==> src/rtl/uart_tx_frame_engine.sv <==
// uart_tx_frame_engine: UART transmitter with TX FIFO, baud divider and 5-8 bit / parity / 1-2 stop frame FSM.
// Ports: clk_i/arst_i clock and async active-high reset; clk_div_i bit period minus one;
// data_bits_i, parity_en_i, parity_odd_i, stop2_i frame format; tx_en_i frame start enable;
// flush_i FIFO clear; data_i/data_valid_i/data_ready_o push handshake; fifo_count_o,
// almost_full_o FIFO status; busy_o frame in progress; tx_o registered serial line.
// Optional: define UART_TX_BREAK_EN to add break_i and the BREAK state.
module uart_tx_frame_engine #(
  parameter int FIFO_DEPTH = 16,
  parameter int DIV_WIDTH  = 16,
  parameter int AF_LEVEL   = FIFO_DEPTH - 2
) (
  input  logic                          clk_i,
  input  logic                          arst_i,
  input  logic [DIV_WIDTH-1:0]          clk_div_i,
  input  logic [1:0]                    data_bits_i,
  input  logic                          parity_en_i,
  input  logic                          parity_odd_i,
  input  logic                          stop2_i,
  input  logic                          tx_en_i,
  input  logic                          flush_i,
  input  logic [7:0]                    data_i,
  input  logic                          data_valid_i,
`ifdef UART_TX_BREAK_EN
  input  logic                          break_i,
`endif
  output logic                          data_ready_o,
  output logic [$clog2(FIFO_DEPTH):0]   fifo_count_o,
  output logic                          almost_full_o,
  output logic                          busy_o,
  output logic                          tx_o
);
  localparam int AW = $clog2(FIFO_DEPTH);
  localparam int CW = AW + 1;
`ifdef UART_TX_BREAK_EN
  typedef enum logic [2:0] {S_IDLE, S_START, S_DATA, S_PARITY, S_STOP, S_BREAK} state_t;
`else
  typedef enum logic [2:0] {S_IDLE, S_START, S_DATA, S_PARITY, S_STOP} state_t;
`endif
  logic [7:0]           r_mem [FIFO_DEPTH];
  logic [AW-1:0]        r_wptr, r_rptr;
  logic [CW-1:0]        r_count;
  state_t               r_state, w_state_n;
  logic [DIV_WIDTH-1:0] r_div, r_cnt, w_cnt_n;
  logic [2:0]           r_bit, w_bit_n, r_nbits;
  logic [7:0]           r_shift, w_shift_n, w_head, w_mask;
  logic                 r_par_en, r_par, r_stop2, r_tx, w_tx_n;
  logic                 w_push, w_pop, w_tick;
  assign data_ready_o  = r_count != CW'(FIFO_DEPTH);
  assign almost_full_o = r_count >= CW'(AF_LEVEL);
  assign fifo_count_o  = r_count;
  assign busy_o        = r_state != S_IDLE;
  assign tx_o          = r_tx;
  assign w_push        = data_valid_i && data_ready_o && !flush_i;
  assign w_head        = r_mem[r_rptr];
  assign w_mask        = 8'hFF >> (2'd3 - data_bits_i);
  assign w_tick        = r_cnt == r_div;
  always_ff @(posedge clk_i)
    if (w_push) r_mem[r_wptr] <= data_i;
  always_ff @(posedge clk_i or posedge arst_i) begin
    if (arst_i) begin
      r_wptr  <= '0;
      r_rptr  <= '0;
      r_count <= '0;
    end else if (flush_i) begin
      r_wptr  <= '0;
      r_rptr  <= '0;
      r_count <= '0;
    end else begin
      if (w_push) r_wptr <= r_wptr + AW'(1);
      if (w_pop) r_rptr <= r_rptr + AW'(1);
      r_count <= r_count + CW'(w_push) - CW'(w_pop);
    end
  end
  // Frame config is sampled on every IDLE cycle, so the last sample is the one taken when the frame starts.
  always_ff @(posedge clk_i or posedge arst_i) begin
    if (arst_i) begin
      r_state  <= S_IDLE;
      r_cnt    <= '0;
      r_bit    <= '0;
      r_shift  <= '0;
      r_tx     <= 1'b1;
      r_div    <= '0;
      r_nbits  <= '0;
      r_par_en <= 1'b0;
      r_par    <= 1'b0;
      r_stop2  <= 1'b0;
    end else begin
      r_state <= w_state_n;
      r_cnt   <= w_cnt_n;
      r_bit   <= w_bit_n;
      r_shift <= w_shift_n;
      r_tx    <= w_tx_n;
      if (r_state == S_IDLE) begin
        r_div    <= clk_div_i;
        r_nbits  <= {1'b1, data_bits_i};
        r_par_en <= parity_en_i;
        r_par    <= ^(w_head & w_mask) ^ parity_odd_i;
        r_stop2  <= stop2_i;
      end
    end
  end
  // w_tx_n is the line level for the next cycle, so tx_o changes on the same edge as the state.
  always_comb begin
    w_state_n = r_state;
    w_cnt_n   = w_tick ? '0 : r_cnt + DIV_WIDTH'(1);
    w_bit_n   = r_bit;
    w_shift_n = r_shift;
    w_tx_n    = r_tx;
    w_pop     = 1'b0;
    case (r_state)
      S_IDLE: begin
        w_cnt_n   = '0;
        w_bit_n   = '0;
        w_shift_n = w_head;
        w_tx_n    = 1'b1;
`ifdef UART_TX_BREAK_EN
        if (break_i) begin
          w_state_n = S_BREAK;
          w_tx_n    = 1'b0;
        end else
`endif
        if (tx_en_i && r_count != '0) begin
          w_pop     = 1'b1;
          w_state_n = S_START;
          w_tx_n    = 1'b0;
        end
      end
      S_START:
        if (w_tick) begin
          w_state_n = S_DATA;
          w_tx_n    = r_shift[0];
        end
      S_DATA:
        if (w_tick) begin
          w_bit_n   = r_bit + 3'd1;
          w_shift_n = r_shift >> 1;
          w_tx_n    = r_shift[1];
          if (r_bit == r_nbits) begin
            w_state_n = r_par_en ? S_PARITY : S_STOP;
            w_bit_n   = '0;
            w_tx_n    = r_par_en ? r_par : 1'b1;
          end
        end
      S_PARITY:
        if (w_tick) begin
          w_state_n = S_STOP;
          w_tx_n    = 1'b1;
        end
      S_STOP:
        if (w_tick) begin
          if (r_stop2 && r_bit == 3'd0) w_bit_n = 3'd1;
          else w_state_n = S_IDLE;
        end
`ifdef UART_TX_BREAK_EN
      // r_bit 0: line held low while break_i is set; r_bit 1: one bit period of mark before IDLE.
      S_BREAK:
        if (r_bit == 3'd0) begin
          w_cnt_n = '0;
          if (!break_i) begin
            w_bit_n = 3'd1;
            w_tx_n  = 1'b1;
          end
        end else if (w_tick) w_state_n = S_IDLE;
`endif
      default: w_state_n = S_IDLE;
    endcase
  end
endmodule

==> config.mk <==
export PLATFORM = ihp-sg13g2
export DESIGN_NAME = uart_tx_frame_engine
export DESIGN_NICKNAME = d
export VERILOG_FILES = /design/src/rtl/uart_tx_frame_engine.sv
export SDC_FILE = /design/constraint.sdc
export NUM_CORES = 1
export LEC_CHECK = 0
export BUFFER_PORTS_ARGS = -buffer_cell sg13g2_buf_2
export CORE_MARGIN = 20
export CORE_UTILIZATION = 40
export CTS_CLUSTER_DIAMETER = 120
export DETAILED_ROUTE_END_ITERATION = 8
export PLACE_DENSITY = 0.57
export SLEW_MARGIN = 20
export SYNTH_ARGS = -nofsm -noshare
export SYNTH_HDL_FRONTEND = slang
export SYNTH_SLANG_ARGS = --single-unit
==> constraint.sdc <==
create_clock -name clk_i -period 2.8 [get_ports clk_i]
set_clock_uncertainty 0.15 [all_clocks]
set_input_delay 0.14 -clock clk_i [delete_from_list [all_inputs] [get_ports clk_i]]
set_output_delay 0.14 -clock clk_i [all_outputs]
set_load 0.02 [all_outputs]
# ---- After elaboration in Yosys (flattened, before gate mapping)
# Memories as Yosys holds them, arrays and structs flattened.
# Cells that the tools add are included.
dict set report totals {
  ff_bits 66
  word_cells 93
  out_inout_bits 9
  ram_bits 128
  mem_count 1
}
# memory words width read_ports rd_ports_with_merged_regs wr line
set memory_table {}
lappend memory_table {r_mem 16 8 1 0 1 39} ;# logic [7:0] r_mem [FIFO_DEPTH];
dict set report classes {
  mux 34
  reduce_logical 19
  shifts 1
  addsub 7
  n_eq_ne 15
  order_cmp 1
  bitwise 2
}
# cell n
set op_table {}
lappend op_table {{2-to-1 mux 3 bit} 12}
lappend op_table {{2-to-1 mux 16 bit} 2}
lappend op_table {{adder 16 x 1 -> 16 bit (second input constant)} 1}
lappend op_table {{equality test 16 bit} 1}
lappend op_table {{2-to-1 mux 4 bit} 4}
lappend op_table {{case mux 8 bit (2 select lines)} 1}
lappend op_table {{case mux 3 bit (5 select lines)} 1}
lappend op_table {{inequality test 2 bit (second input constant)} 7}
lappend op_table {{2-to-1 mux 1 bit} 10}
lappend op_table {{case mux 3 bit (3 select lines)} 1}
lappend op_table {{adder 4 x 1 -> 4 bit (second input constant)} 2}
lappend op_table {{bitwise AND 8 bit} 1}
lappend op_table {{2-to-1 mux 8 bit} 1}
lappend op_table {{AND reduction 4 bit} 2}
lappend op_table {{parity 8 bit} 1}
lappend op_table {{>> shifter 8 x 2 -> 8 bit (first input constant)} 1}
lappend op_table {{AND reduction 7 bit} 1}
lappend op_table {{equality test 3 x 2 -> 1 bit (second input constant)} 2}
lappend op_table {{logical NOT 3 bit} 2}
lappend op_table {{nonzero test 2 bit} 3}
lappend op_table {{nonzero test 3 bit} 2}
lappend op_table {{adder 5 x 1 -> 5 bit} 1}
lappend op_table {{greater-or-equal comparator 5 x 4 -> 1 bit (second input constant)} 1}
lappend op_table {{2-to-1 mux 5 bit} 1}
lappend op_table {{15 further kinds} 18}

# ---- Depth between registers and ports, before layout
# Gate-level depths: netlist of the first run.
dict set report depth {
  depth_word 6
  ltp_mapped 11
}

# ---- Worst setup path after synthesis of the first run
# OpenSTA, ideal clock, no wires.
dict set report synth_timing {
  path_type {flip-flop to flip-flop}
  startpoint {register r_count[1], in the netlist fifo_count_o[1]}
  endpoint {memory r_mem[11][0]}
  required_time_ns 2.528
  stages_incl_launch_ff 12
  path_slack_ns 1.077
  arrival_time_ns 1.451
  n_path_buf 4
  setup_ns 0.122
  path_cell_list {dfrbpq_1 buf_4 nor4_1 nand2_1 and2_1 buf_4 nand3_1 or2_1 buf_2 nor3_1 buf_4 mux2_1}
}
dict set report synth_between {
  elab_chain_cells 5
}
# element line
set synth_rtl {}
lappend synth_rtl {{from (decl)} 41} ;# logic [CW-1:0] r_count;
lappend synth_rtl {{from (signal assigned)} 71} ;# r_count <= r_count + CW'(w_push) - CW'(w_pop);
lappend synth_rtl {{inequality test 5 bit} 48} ;# assign data_ready_o = r_count != CW'(FIFO_DEPTH);
lappend synth_rtl {{named net data_ready_o} 26} ;# output logic data_ready_o,
lappend synth_rtl {{logical AND 1 bit (2 in series)} 53} ;# assign w_push = data_valid_i && data_ready_o && !flush_i;
lappend synth_rtl {{2-to-1 mux 1 bit} 58} ;# if (w_push) r_mem[r_wptr] <= data_i;
lappend synth_rtl {{2-to-1 mux 1 bit (not written as such)} 58}
lappend synth_rtl {{to (decl)} 39}
# The timed path passes the listed nets, and every way through them passes these cells.

# ---- Worst setup path in the final report of the first run
dict set report layout_timing {
  startpoint {register r_count[1], in the netlist fifo_count_o[1]}
  endpoint {memory r_mem[14][7]}
}
dict set report layout_between {
  elab_chain_cells 5
}
# element line
set layout_rtl {}
lappend layout_rtl {{inequality test 5 bit} 48}
lappend layout_rtl {{logical AND 1 bit (2 in series)} 53}
lappend layout_rtl {{2-to-1 mux 1 bit} 58}
lappend layout_rtl {{2-to-1 mux 1 bit (not written as such)} 58}
# Every way passes these cells.

==> results of run 1 <==
[state kept, by name, summed over array words and instances (netlist names), 3 cells and up]
register / flops
r_div: 16
r_nbits: 3
r_cnt: 16
r_mem: 128
r_rptr: 4
r_bit: 3
r_state: 3
fifo_count_o: 5
r_wptr: 4
r_shift: 8
[stage by stage]
stage	power, mW	utilization
2_1_floorplan	5.15	-
3_3_place_gp	5.32	0.439
5_1_grt	8.15	0.488
4_1_cts	7.93	0.488
6_report	7.88	0.488
3_5_place_dp	5.34	0.439
[synth_stat cells, types with 10 or more instances]
cell type  number
inv_1          14
o21ai_1        16
dfrbpq_1      194
buf_1          26
nor2_1         45
buf_4          21
nand3_1        11
a22oi_1        10
mux2_1        164
xnor2_1        40
mux4_1         35
nand2_1        30
xor2_1         16
buf_2          19
nor3_1         11
[what timing repair did]
action,CTS,global route
hold buffers,31,0
endpoints found under the hold margin,110,0
setup endpoints to repair,0,0
[power breakdown]
group          switching [mW]  internal (mW)
sequential              0.200           4.37
clock                   0.850           1.70
combinational           0.290          0.469
total                    1.34           6.54
[final cells by class]
type / instances / area, sq um
Sequential cell: 194 / 9500
Multi-Input combinational cell: 434 / 6710
Timing Repair Buffer: 136 / 1370
Tie cell: 128 / 929
Clock inverter: 2 / 10.9
Fill cell: 2218 / 21100
Clock buffer: 49 / 1500
Inverter: 14 / 76.2
[layer usage]
metal	up-vias	wire, microns	GRT usage
Metal3	76	13300	0.108
Metal2	2605	15900	0.163
Metal5	-	7	0
Metal4	2	318	0
Metal1	3039	-	-
[kinds of logic after synthesis]
family                 count (synthesis)
AO/OA/AOI/OAI                         36
multiplexers                         200
buffers and inverters                 81
AND/OR/NAND/NOR                      142
other                                  1
flip-flops                           194
XOR/XNOR                              56
[critical path: stages, from the launching register on]
cell and delay (ns):
dfrbpq_1 0.26, nor4_1 0.11, nand2_1 0.08, and2_1 0.21, nand2b_2 0.12, nor3_1 0.25, nand3_1 0.61, mux2_1 0.26
[path summary, 6_finish.rpt]
kind	from	endpoint	slack, ns	depth (start not counted)
worst max-delay path	fifo_count_o[1]	r_mem[14][7]	0.62	7
worst min-delay path	parity_odd_i	r_par	0.08	6
worst max register to register	fifo_count_o[1]	r_mem[14][7]	0.62	7
worst min register to register	r_shift[7]	r_shift[7]	0.15	2
max in group asynchronous	arst_i	r_shift[0]	1.44	6
min in group asynchronous	arst_i	r_div[13]	0.32	3
[cells in the final DEF, fill, tap and decap left out]
master,n
a21o_1,2
a21oi_1,8
a22oi_1,10
and2_1,8
and3_1,1
buf_1,57
buf_16,16
buf_2,47
buf_8,34
dfrbpq_1,194
dlygate4sd3_1,31
inv_1,16
mux2_1,164
mux2_2,1
mux4_1,35
nand2_1,30
nand2b_1,6
nand2b_2,1
nand3_1,11
nand3b_1,3
nand4_1,7
nor2_1,45
nor2_2,1
nor2b_1,6
nor3_1,11
nor3_2,1
nor4_1,3
nor4_2,1
o21ai_1,16
or2_1,5
or2_2,2
tiehi,128
xnor2_1,40
xor2_1,16
==> out/results.ini, run 1 <==
[worst_setup_path]
worstPathArrival_ns=2.28
worst-setup-path-type=flop to flop
endpoint_kind=flop
startpoint_type=flop
cp_max_fo=8
worstPathRequired_ns=2.90

[finish]
final_cell_count_no_fill=957
area_delta_synth_final_pct=18.4
nNetsFinal=991
diodes=0
final_area_sq_mm=0.0201
drive_gt1_frac=0.109

[outcome]
status=finished with violations
failed_checks=fanout limit

[floorplanning]
io_pins=43
taps=0
rows=53
chipHeight_microns=246
initial_core_util=0.413
die_x_microns=246
dieArea_sq_mm=0.0606
coreArea_sq_mm=0.0412

[sta]
drv_fanout=1
final-hold-violation-count=0
min_period_ns=2.18
slew_headroom=0.743
fin_setup_tns_ns=0
rsz0062_at_grt=false
slew_violations=0
finalSetupViolations=0
clock.fmax_mhz=458
fin_crit_sh=0.780
layout_setup_ws_ns=0.616
worst_pin_slew_ns=0.646
hold_slack_ns=0.0807

[grt]
grt_usage=0.0664
antenna_found_initial=0
overflow=0
grt_start_max_net_pins=17
grt_pass1_vias=6324
grt_first_pass_wirelength_microns=45600

[place]
place_inst=875
gp_congestion=0.505
dp.final_hpwl_microns=21200
placed_area_sq_mm=0.0181
portBuffers=42
dp_slack_ns=0.611

[yosys]
muxShareOfSynthArea=0.255
synth-simple-area-share=0.0716
synth-main-ff-cell=dfrbpq_1
yosysWarnings=1
ys_ff_latch=194
synth_top_cell_area_share=0.560
synth_xor_area_frac=0.0479
avgSynthCellArea_sq_um=23.9
synth_compound_area_frac=0.0207
synth_comb_area_leader=multiplexers
synth_top_area_cell=dfrbpq_1
ys_types=33
synth-seq-area-share=0.560
synth_cells=710
synth_area_sq_mm=0.0170
ys_top_cells_by_area=dfrbpq_1 56%, mux2_1 18%, mux4_1 7.9%

[routing]
drc_errors=0
first_pass_iters=4
via_count=5722
ant_nets=0
drt_iter0_markers=217
wl_microns=29500
wl_per_cell_microns=30.9
via_per_inst=5.98

[cts]
insertion_delay_ns=0.38
h-tree-depth=5
clock-sinks=194
cts_resized=0
clk_pin_slew_ns=0.03
cts_inserted_buffers=49
cts_tree=built
postCtsSetupBuffers=0
ctsLongestPathBuffers=3
cts_root_buf=buf_8

[pwr]
cellPowerDensity_mw_per_mm2=392
ir_worst_vdd_uv=4100
power_leakage_nw=1450

[min_path]
min_path_type=primary input to flop

[run]
cap_viol_max_count=0

(Power assumes the default switching activity.)
==> run 2: changes to the inputs <==
--- a/config.mk
+++ b/config.mk
@@ -5,12 +5,13 @@
 export SDC_FILE = /design/constraint.sdc
 export NUM_CORES = 1
 export LEC_CHECK = 0
+export ABC_AREA = 1
 export BUFFER_PORTS_ARGS = -buffer_cell sg13g2_buf_2
 export CORE_MARGIN = 20
 export CORE_UTILIZATION = 40
 export CTS_CLUSTER_DIAMETER = 120
 export DETAILED_ROUTE_END_ITERATION = 8
-export PLACE_DENSITY = 0.57
+export PLACE_DENSITY = 0.56
 export SLEW_MARGIN = 20
 export SYNTH_ARGS = -nofsm -noshare
 export SYNTH_HDL_FRONTEND = slang
==> constraint.sdc (replaced) <==
create_clock -name clk_i -period 2.2 [get_ports clk_i]
set_clock_uncertainty 0.15 [all_clocks]
set_input_delay 0.11 -clock clk_i [delete_from_list [all_inputs] [get_ports clk_i]]
set_output_delay 0.11 -clock clk_i [all_outputs]
set_load 0.02 [all_outputs]
==> run 2 against run 1 <==
  * The flow still finishes with violations (fanout limit)
  * Count of clock-buffer cells in the layout unchanged
  * Sequential power increased by 10%
  * Final area increased by 5.4%
  * Worst setup slack got worse by 0.40 ns
  * Combinational power decreased by 34%
  * Global-route usage increased by 0.94 points
  * Die area increased by 3.4%
  * Flip-flop and latch count unchanged
  * Wire length increased by 20%
  * Clock power increased by 27%
  * Area after synthesis increased by 4.1%
  * Maximum frequency increased by 10%
  * Critical path type unchanged
  * Largest cell class unchanged
  * Largest power group unchanged
==> out/results.ini, run 2 <==
[outcome]
status=finished with violations
failed_checks=fanout limit

[sta]
drv_fanout=1
fin_setup_tns_ns=0
slew_headroom=0.874
worst_pin_slew_ns=0.315
slew_violations=0
layout_setup_ws_ns=0.215
finalSetupViolations=0
fin_crit_sh=0.902
clock.fmax_mhz=504
rsz0062_at_grt=false
final-hold-violation-count=0
min_period_ns=1.98
hold_slack_ns=0.132

[yosys]
yosysWarnings=1
avgSynthCellArea_sq_um=15.4
yosysMostFrequentCell=nand2_1
ys_types=32
synth_top_area_cell=dfrbpq_1
ys_ff_latch=194
synth_top_cell_area_share=0.538
ys_top_cells_by_area=dfrbpq_1 54%, nand2_1 11%, o21ai_1 7.8%
synth-seq-area-share=0.538
synth_area_sq_mm=0.0177
synth_common_cells=259 x nand2_1, 194 x dfrbpq_1, 152 x o21ai_1
synth-main-ff-cell=dfrbpq_1
synth_cells=1150

[place]
gp_congestion=0.468
portBuffers=42
placed_area_sq_mm=0.0191
dp.final_hpwl_microns=27000
place_inst=1359
dp_slack_ns=0.254

[finish]
layout_commonest_cell=nand2_1
diodes=0
area_delta_synth_final_pct=19.9
final_cell_count_no_fill=1443
reg.largest.list=r_mem (128), r_cnt (16), r_div (16)
mostFrequentLayoutCells=259 x nand2_1, 194 x dfrbpq_1, 152 x o21ai_1, 128 x tiehi, 94 x buf_1
regMostFlops=r_mem
largest_register_ff_count=128
nNetsFinal=1477
drive_gt1_frac=0.0977
final_area_sq_mm=0.0212
num-fill-cells=2513
multi_input_area_sq_mm=0.00703
seq_area_sq_mm=0.00950
fin_util=0.495

[grt]
grt_first_pass_wirelength_microns=54800
antenna_found_initial=0
grt_usage=0.0758
overflow=0
grt_pass1_vias=8368
grt_start_max_net_pins=17

[worst_setup_path]
crit_chain=buf_1 -> buf_2 -> buf_1 -> nand3_1 -> nand2_1 -> nor2_1 -> nand2_1 -> nand3_1 -> nand2_1 -> xnor2_1 -> nand2_1 -> nand2_1 -> nand2_1 -> nand2_1 -> nand2_1 -> nand3_1 -> nand2_1
ff2ff_setup_slack_ns=0.22
r2r_cells=17
worstPathArrival_ns=2.09
r2r_end=r_par
critical-path-top-delay-family=simple AND/OR/NAND/NOR gates
worst-setup-path-type=flop to flop
crit_buf_inv=3
timing.rr.start=r_rptr[0]
startpoint_type=flop
endpoint_kind=flop
worstPathRequired_ns=2.31
crit_path_frequent_cell=nand2_1
cp_max_fo=7
cpMaxStageDelayCell=dfrbpq_1
max_stage_delay_ns=0.25

[routing]
wl_per_cell_microns=24.5
drt_iter0_markers=386
via_per_inst=5.66
via_count=8170
wl_microns=35400
drc_errors=0
first_pass_iters=4
ant_nets=0

[min_path]
min-delay-start=clk_div_i[4]
min_path_type=primary input to flop
min_to=r_div[4]
hold_depth=4

[cts]
cts_tree=built
cts_root_buf=buf_8
h-tree-depth=5
ctsLongestPathBuffers=3
insertion_delay_ns=0.37
postCtsSetupBuffers=0
clock-sinks=194
cts_resized=0
cts_inserted_buffers=49
clk_pin_slew_ns=0.03

[floorplanning]
coreArea_sq_mm=0.0428
chipHeight_microns=250
initial_core_util=0.413
rows=54
dieArea_sq_mm=0.0626
io_pins=43
taps=0
die_x_microns=250

[pwr]
p_total_mw=8.80
cellPowerDensity_mw_per_mm2=415
power_leakage_nw=1460
ir_worst_vdd_uv=10100

[run]
cap_viol_max_count=0

run 2: cell types whose count changed after synthesis, moves of 15 or more:
cell,change
mux2_1,-151
mux4_1,-35
nand3_1,+70
a21oi_1,+37
nand2_1,+229
nor2_1,+26
nand2_2,+23
inv_1,+74
nor2b_1,+15
o21ai_1,+136
xnor2_1,-24
nand2b_1,+41
run 2: power by group:
part | switching [mW] | internal, mW
Clock | 1.09 | 2.16
Sequential | 0.0689 | 4.98
Combinational | 0.289 | 0.210
run 2: cell type report:
class | count | share of cell area
Multi-Input combinational cell | 799 | 0.332
Sequential cell | 194 | 0.448
Clock buffer | 49 | 0.0710
Clock inverter | 2 | 0.000514
Tie cell | 128 | 0.0438
Timing Repair Buffer | 177 | 0.0793
Inverter | 94 | 0.0252
run 2: tightest hold or removal path: cells and delay by family:
family / cells / cell delay, ns
AOI/OAI and AO/OA: 1 / 0.04
buffers and inverters: 2 / 0.44
and+or+nand+nor: 1 / 0.04
run 2: how the worst max path moves through the flow:
stage	startpoint	cells after the start	slack, ns	endpoint
floorplan	fifo_count_o[2]	16	0.53	fifo_count_o[4]
global placement	r_rptr[0]	17	0.26	r_par
detailed placement	r_rptr[1]	17	0.25	r_par
CTS	r_rptr[0]	17	0.23	r_par
global route	r_rptr[0]	18	0.04	r_par
finish	r_rptr[0]	17	0.22	r_par
run 2: metal layers:
metal,GRT usage,wire length (microns),vias up,part of all wire
Metal2,0.179,18100,3690,0.51
Metal4,0.000280,771,4,0.022
Metal3,0.129,16500,121,0.47
Metal5,0,7,-,0.00020
Metal1,-,-,4355,-
run 2: logic make-up after synthesis:
group	Yosys count	synth area share
buffers and inverters	156	0.0640
DFF	194	0.538
AOI/OAI and AO/OA	215	0.112
other	1	0.000411
xor gates and xnor gates	22	0.0181
muxes	13	0.0133
and+or+nand+nor	549	0.254
run 2: repair_timing:
action                     CTS  global route
setup endpoints to repair    0             0
hold buffers                33             0
hold endpoints to repair    71             0
==> run 3: changes to the inputs <==
--- a/config.mk
+++ b/config.mk
@@ -12,6 +12,7 @@
 export CTS_CLUSTER_DIAMETER = 120
 export DETAILED_ROUTE_END_ITERATION = 8
 export PLACE_DENSITY = 0.56
+export RECOVER_POWER = 25
 export SLEW_MARGIN = 20
 export SYNTH_ARGS = -nofsm -noshare
 export SYNTH_HDL_FRONTEND = slang
==> constraint.sdc (replaced) <==
create_clock -name clk_i -period 2.5 [get_ports clk_i]
set_clock_uncertainty 0.15 [all_clocks]
set_input_delay 0.125 -clock clk_i [delete_from_list [all_inputs] [get_ports clk_i]]
set_output_delay 0.125 -clock clk_i [all_outputs]
set_load 0.02 [all_outputs]
==> run 3 against run 2 <==
  * The flow still finishes with violations (fanout limit)
  * Utilization decreased by 0.18 points
  * Sequential power decreased by 12%
  * Non-clock buffer count shrank 5
  * Final area decreased by 0.36%
==> out/results.ini, run 3 (same netlist as run 2, synthesis figures left out) <==
[routing]
wl_metal3_microns=16800
via_count=8009
wl_per_cell_microns=24.7
drt_iter0_markers=310
wl_metal4_microns=586
drc_errors=0
first_pass_iters=6
ant_nets=0
via_per_inst=5.57
wl_metal2_microns=18200
wl_microns=35500

[cts]
cts_root_buf=buf_8
cts_tree=built
cts_resized=0
postCtsSetupBuffers=0
insertion_delay_ns=0.38
clk_pin_slew_ns=0.03
cts.hold.buffers_added=33
h-tree-depth=5
ctsLongestPathBuffers=3
cts_inserted_buffers=49
clock-sinks=194

[finish]
seq_area_sq_mm=0.00950
num-fill-cells=2524
diodes=0
mostFrequentLayoutCells=260 x nand2_1, 194 x dfrbpq_1, 152 x o21ai_1, 128 x tiehi, 101 x buf_1
nNetsFinal=1472
layout_commonest_cell=nand2_1
multi_input_area_sq_mm=0.00702
reg.largest.list=r_mem (128), r_cnt (16), r_div (16)
area_delta_synth_final_pct=19.5
regMostFlops=r_mem
final_cell_count_no_fill=1438
drive_gt1_frac=0.0876
largest_register_ff_count=128

[floorplanning]
die_x_microns=250
rows=54
chipHeight_microns=250
taps=0
io_pins=43
initial_core_util=0.413
coreArea_sq_mm=0.0428
dieArea_sq_mm=0.0626

[sta]
fin_crit_sh=0.861
clock.fmax_mhz=465
slew_headroom=0.850
slew_violations=0
finalSetupViolations=0
fin_setup_tns_ns=0
rsz0062_at_grt=false
final-hold-violation-count=0
worst_pin_slew_ns=0.377
drv_fanout=1
min_period_ns=2.15

[worst_setup_path]
cp_max_fo=8
worstPathRequired_ns=2.60
endpoint_kind=flop
timing.rr.start=r_rptr[1]
startpoint_type=flop
ff2ff_setup_slack_ns=0.35
worst-setup-path-type=flop to flop
r2r_cells=18
worstPathArrival_ns=2.25
crit_start=r_rptr[1]

[place]
place_inst=1354
dp.final_hpwl_microns=26900
portBuffers=42
gp_congestion=0.468

[pwr]
clockPowerShare=0.370
ir_worst_vdd_uv=22700
intPower_mw=6.46
power_frac_comb=0.057
netSwitchingFraction=0.166
power_leakage_nw=1460
power_frac_seq=0.573
p_sw_mw=1.28
cellPowerDensity_mw_per_mm2=367

[grt]
overflow=0
antenna_found_initial=0
grt_pass1_vias=8266
grt_start_max_net_pins=17
grt_usage=0.0767
grt_first_pass_wirelength_microns=55100

[outcome]
status=finished with violations
failed_checks=fanout limit

[min_path]
min_path_type=primary input to flop
hold_depth=4
min-delay-start=clk_div_i[5]

[run]
cap_viol_max_count=0

run 3: worst paths after layout:
| kind | end |
|---|---|
| max reg2reg | r_par |
| min reg2reg | r_mem[9][4] |
| max in group asynchronous | r_wptr[0] |
| min | r_div[5] |
| max | r_par |
| min in group asynchronous | r_div[11] |
run 3: worst max-delay path, stage by stage (launching register included):
cell,delay [ns]
dfrbpq_1,0.24
buf_1,0.24
nand2_2,0.15
inv_2,0.10
buf_1,0.21
nand2_1,0.09
nand3_1,0.05
nor2_1,0.06
nor2_1,0.06
nand2_1,0.06
nand2_1,0.07
nand2_1,0.07
nand2_1,0.04
nand3_1,0.10
nand2b_1,0.06
nand2_1,0.10
nand2_1,0.06
nand3_1,0.08
nand2_1,0.04
run 3: power by group through the flow:
stage                     registers [mW]  clock network, mW  logic (mW)
after global placement              4.47                  0       0.408
after global routing                4.45               3.05       0.498
after floorplan                     4.46                  0       0.291
after CTS                           4.44               2.91       0.444
final                               4.44               2.87       0.441
after detailed placement            4.47                  0       0.409
run 3: layout make-up:
| type | instances | share of cell area |
|---|---|---|
| clock inverters | 2 | 0.000515 |
| flip-flops and latches | 194 | 0.450 |
| clock buffers | 49 | 0.0712 |
| repair buffers | 172 | 0.0765 |
| inverters | 94 | 0.0252 |
| multi-input cells | 799 | 0.333 |
| tie cells | 128 | 0.0440 |
run 3: metrics by stage:
stage	total power [mW]	hold slack [ns]	setup WS (ns)	util	area, sq um
finish	7.75	0.136	0.347	0.493	21100
global route	7.99	0.0920	0.134	0.493	21100
CTS	7.79	0.100	0.343	0.494	21100
detailed placement	4.88	0.129	0.372	0.446	19100
global placement	4.88	0.126	0.377	0.446	19100
floorplan	4.75	0.0744	0.835	-	18600
run 3: per-layer routing:
layer | GRT usage | share of wire | vias up
Metal1 | - | - | 4345
Metal4 | 0 | 0.017 | 0
Metal2 | 0.180 | 0.51 | 3558
Metal5 | 0 | 0 | -
Metal3 | 0.132 | 0.47 | 106
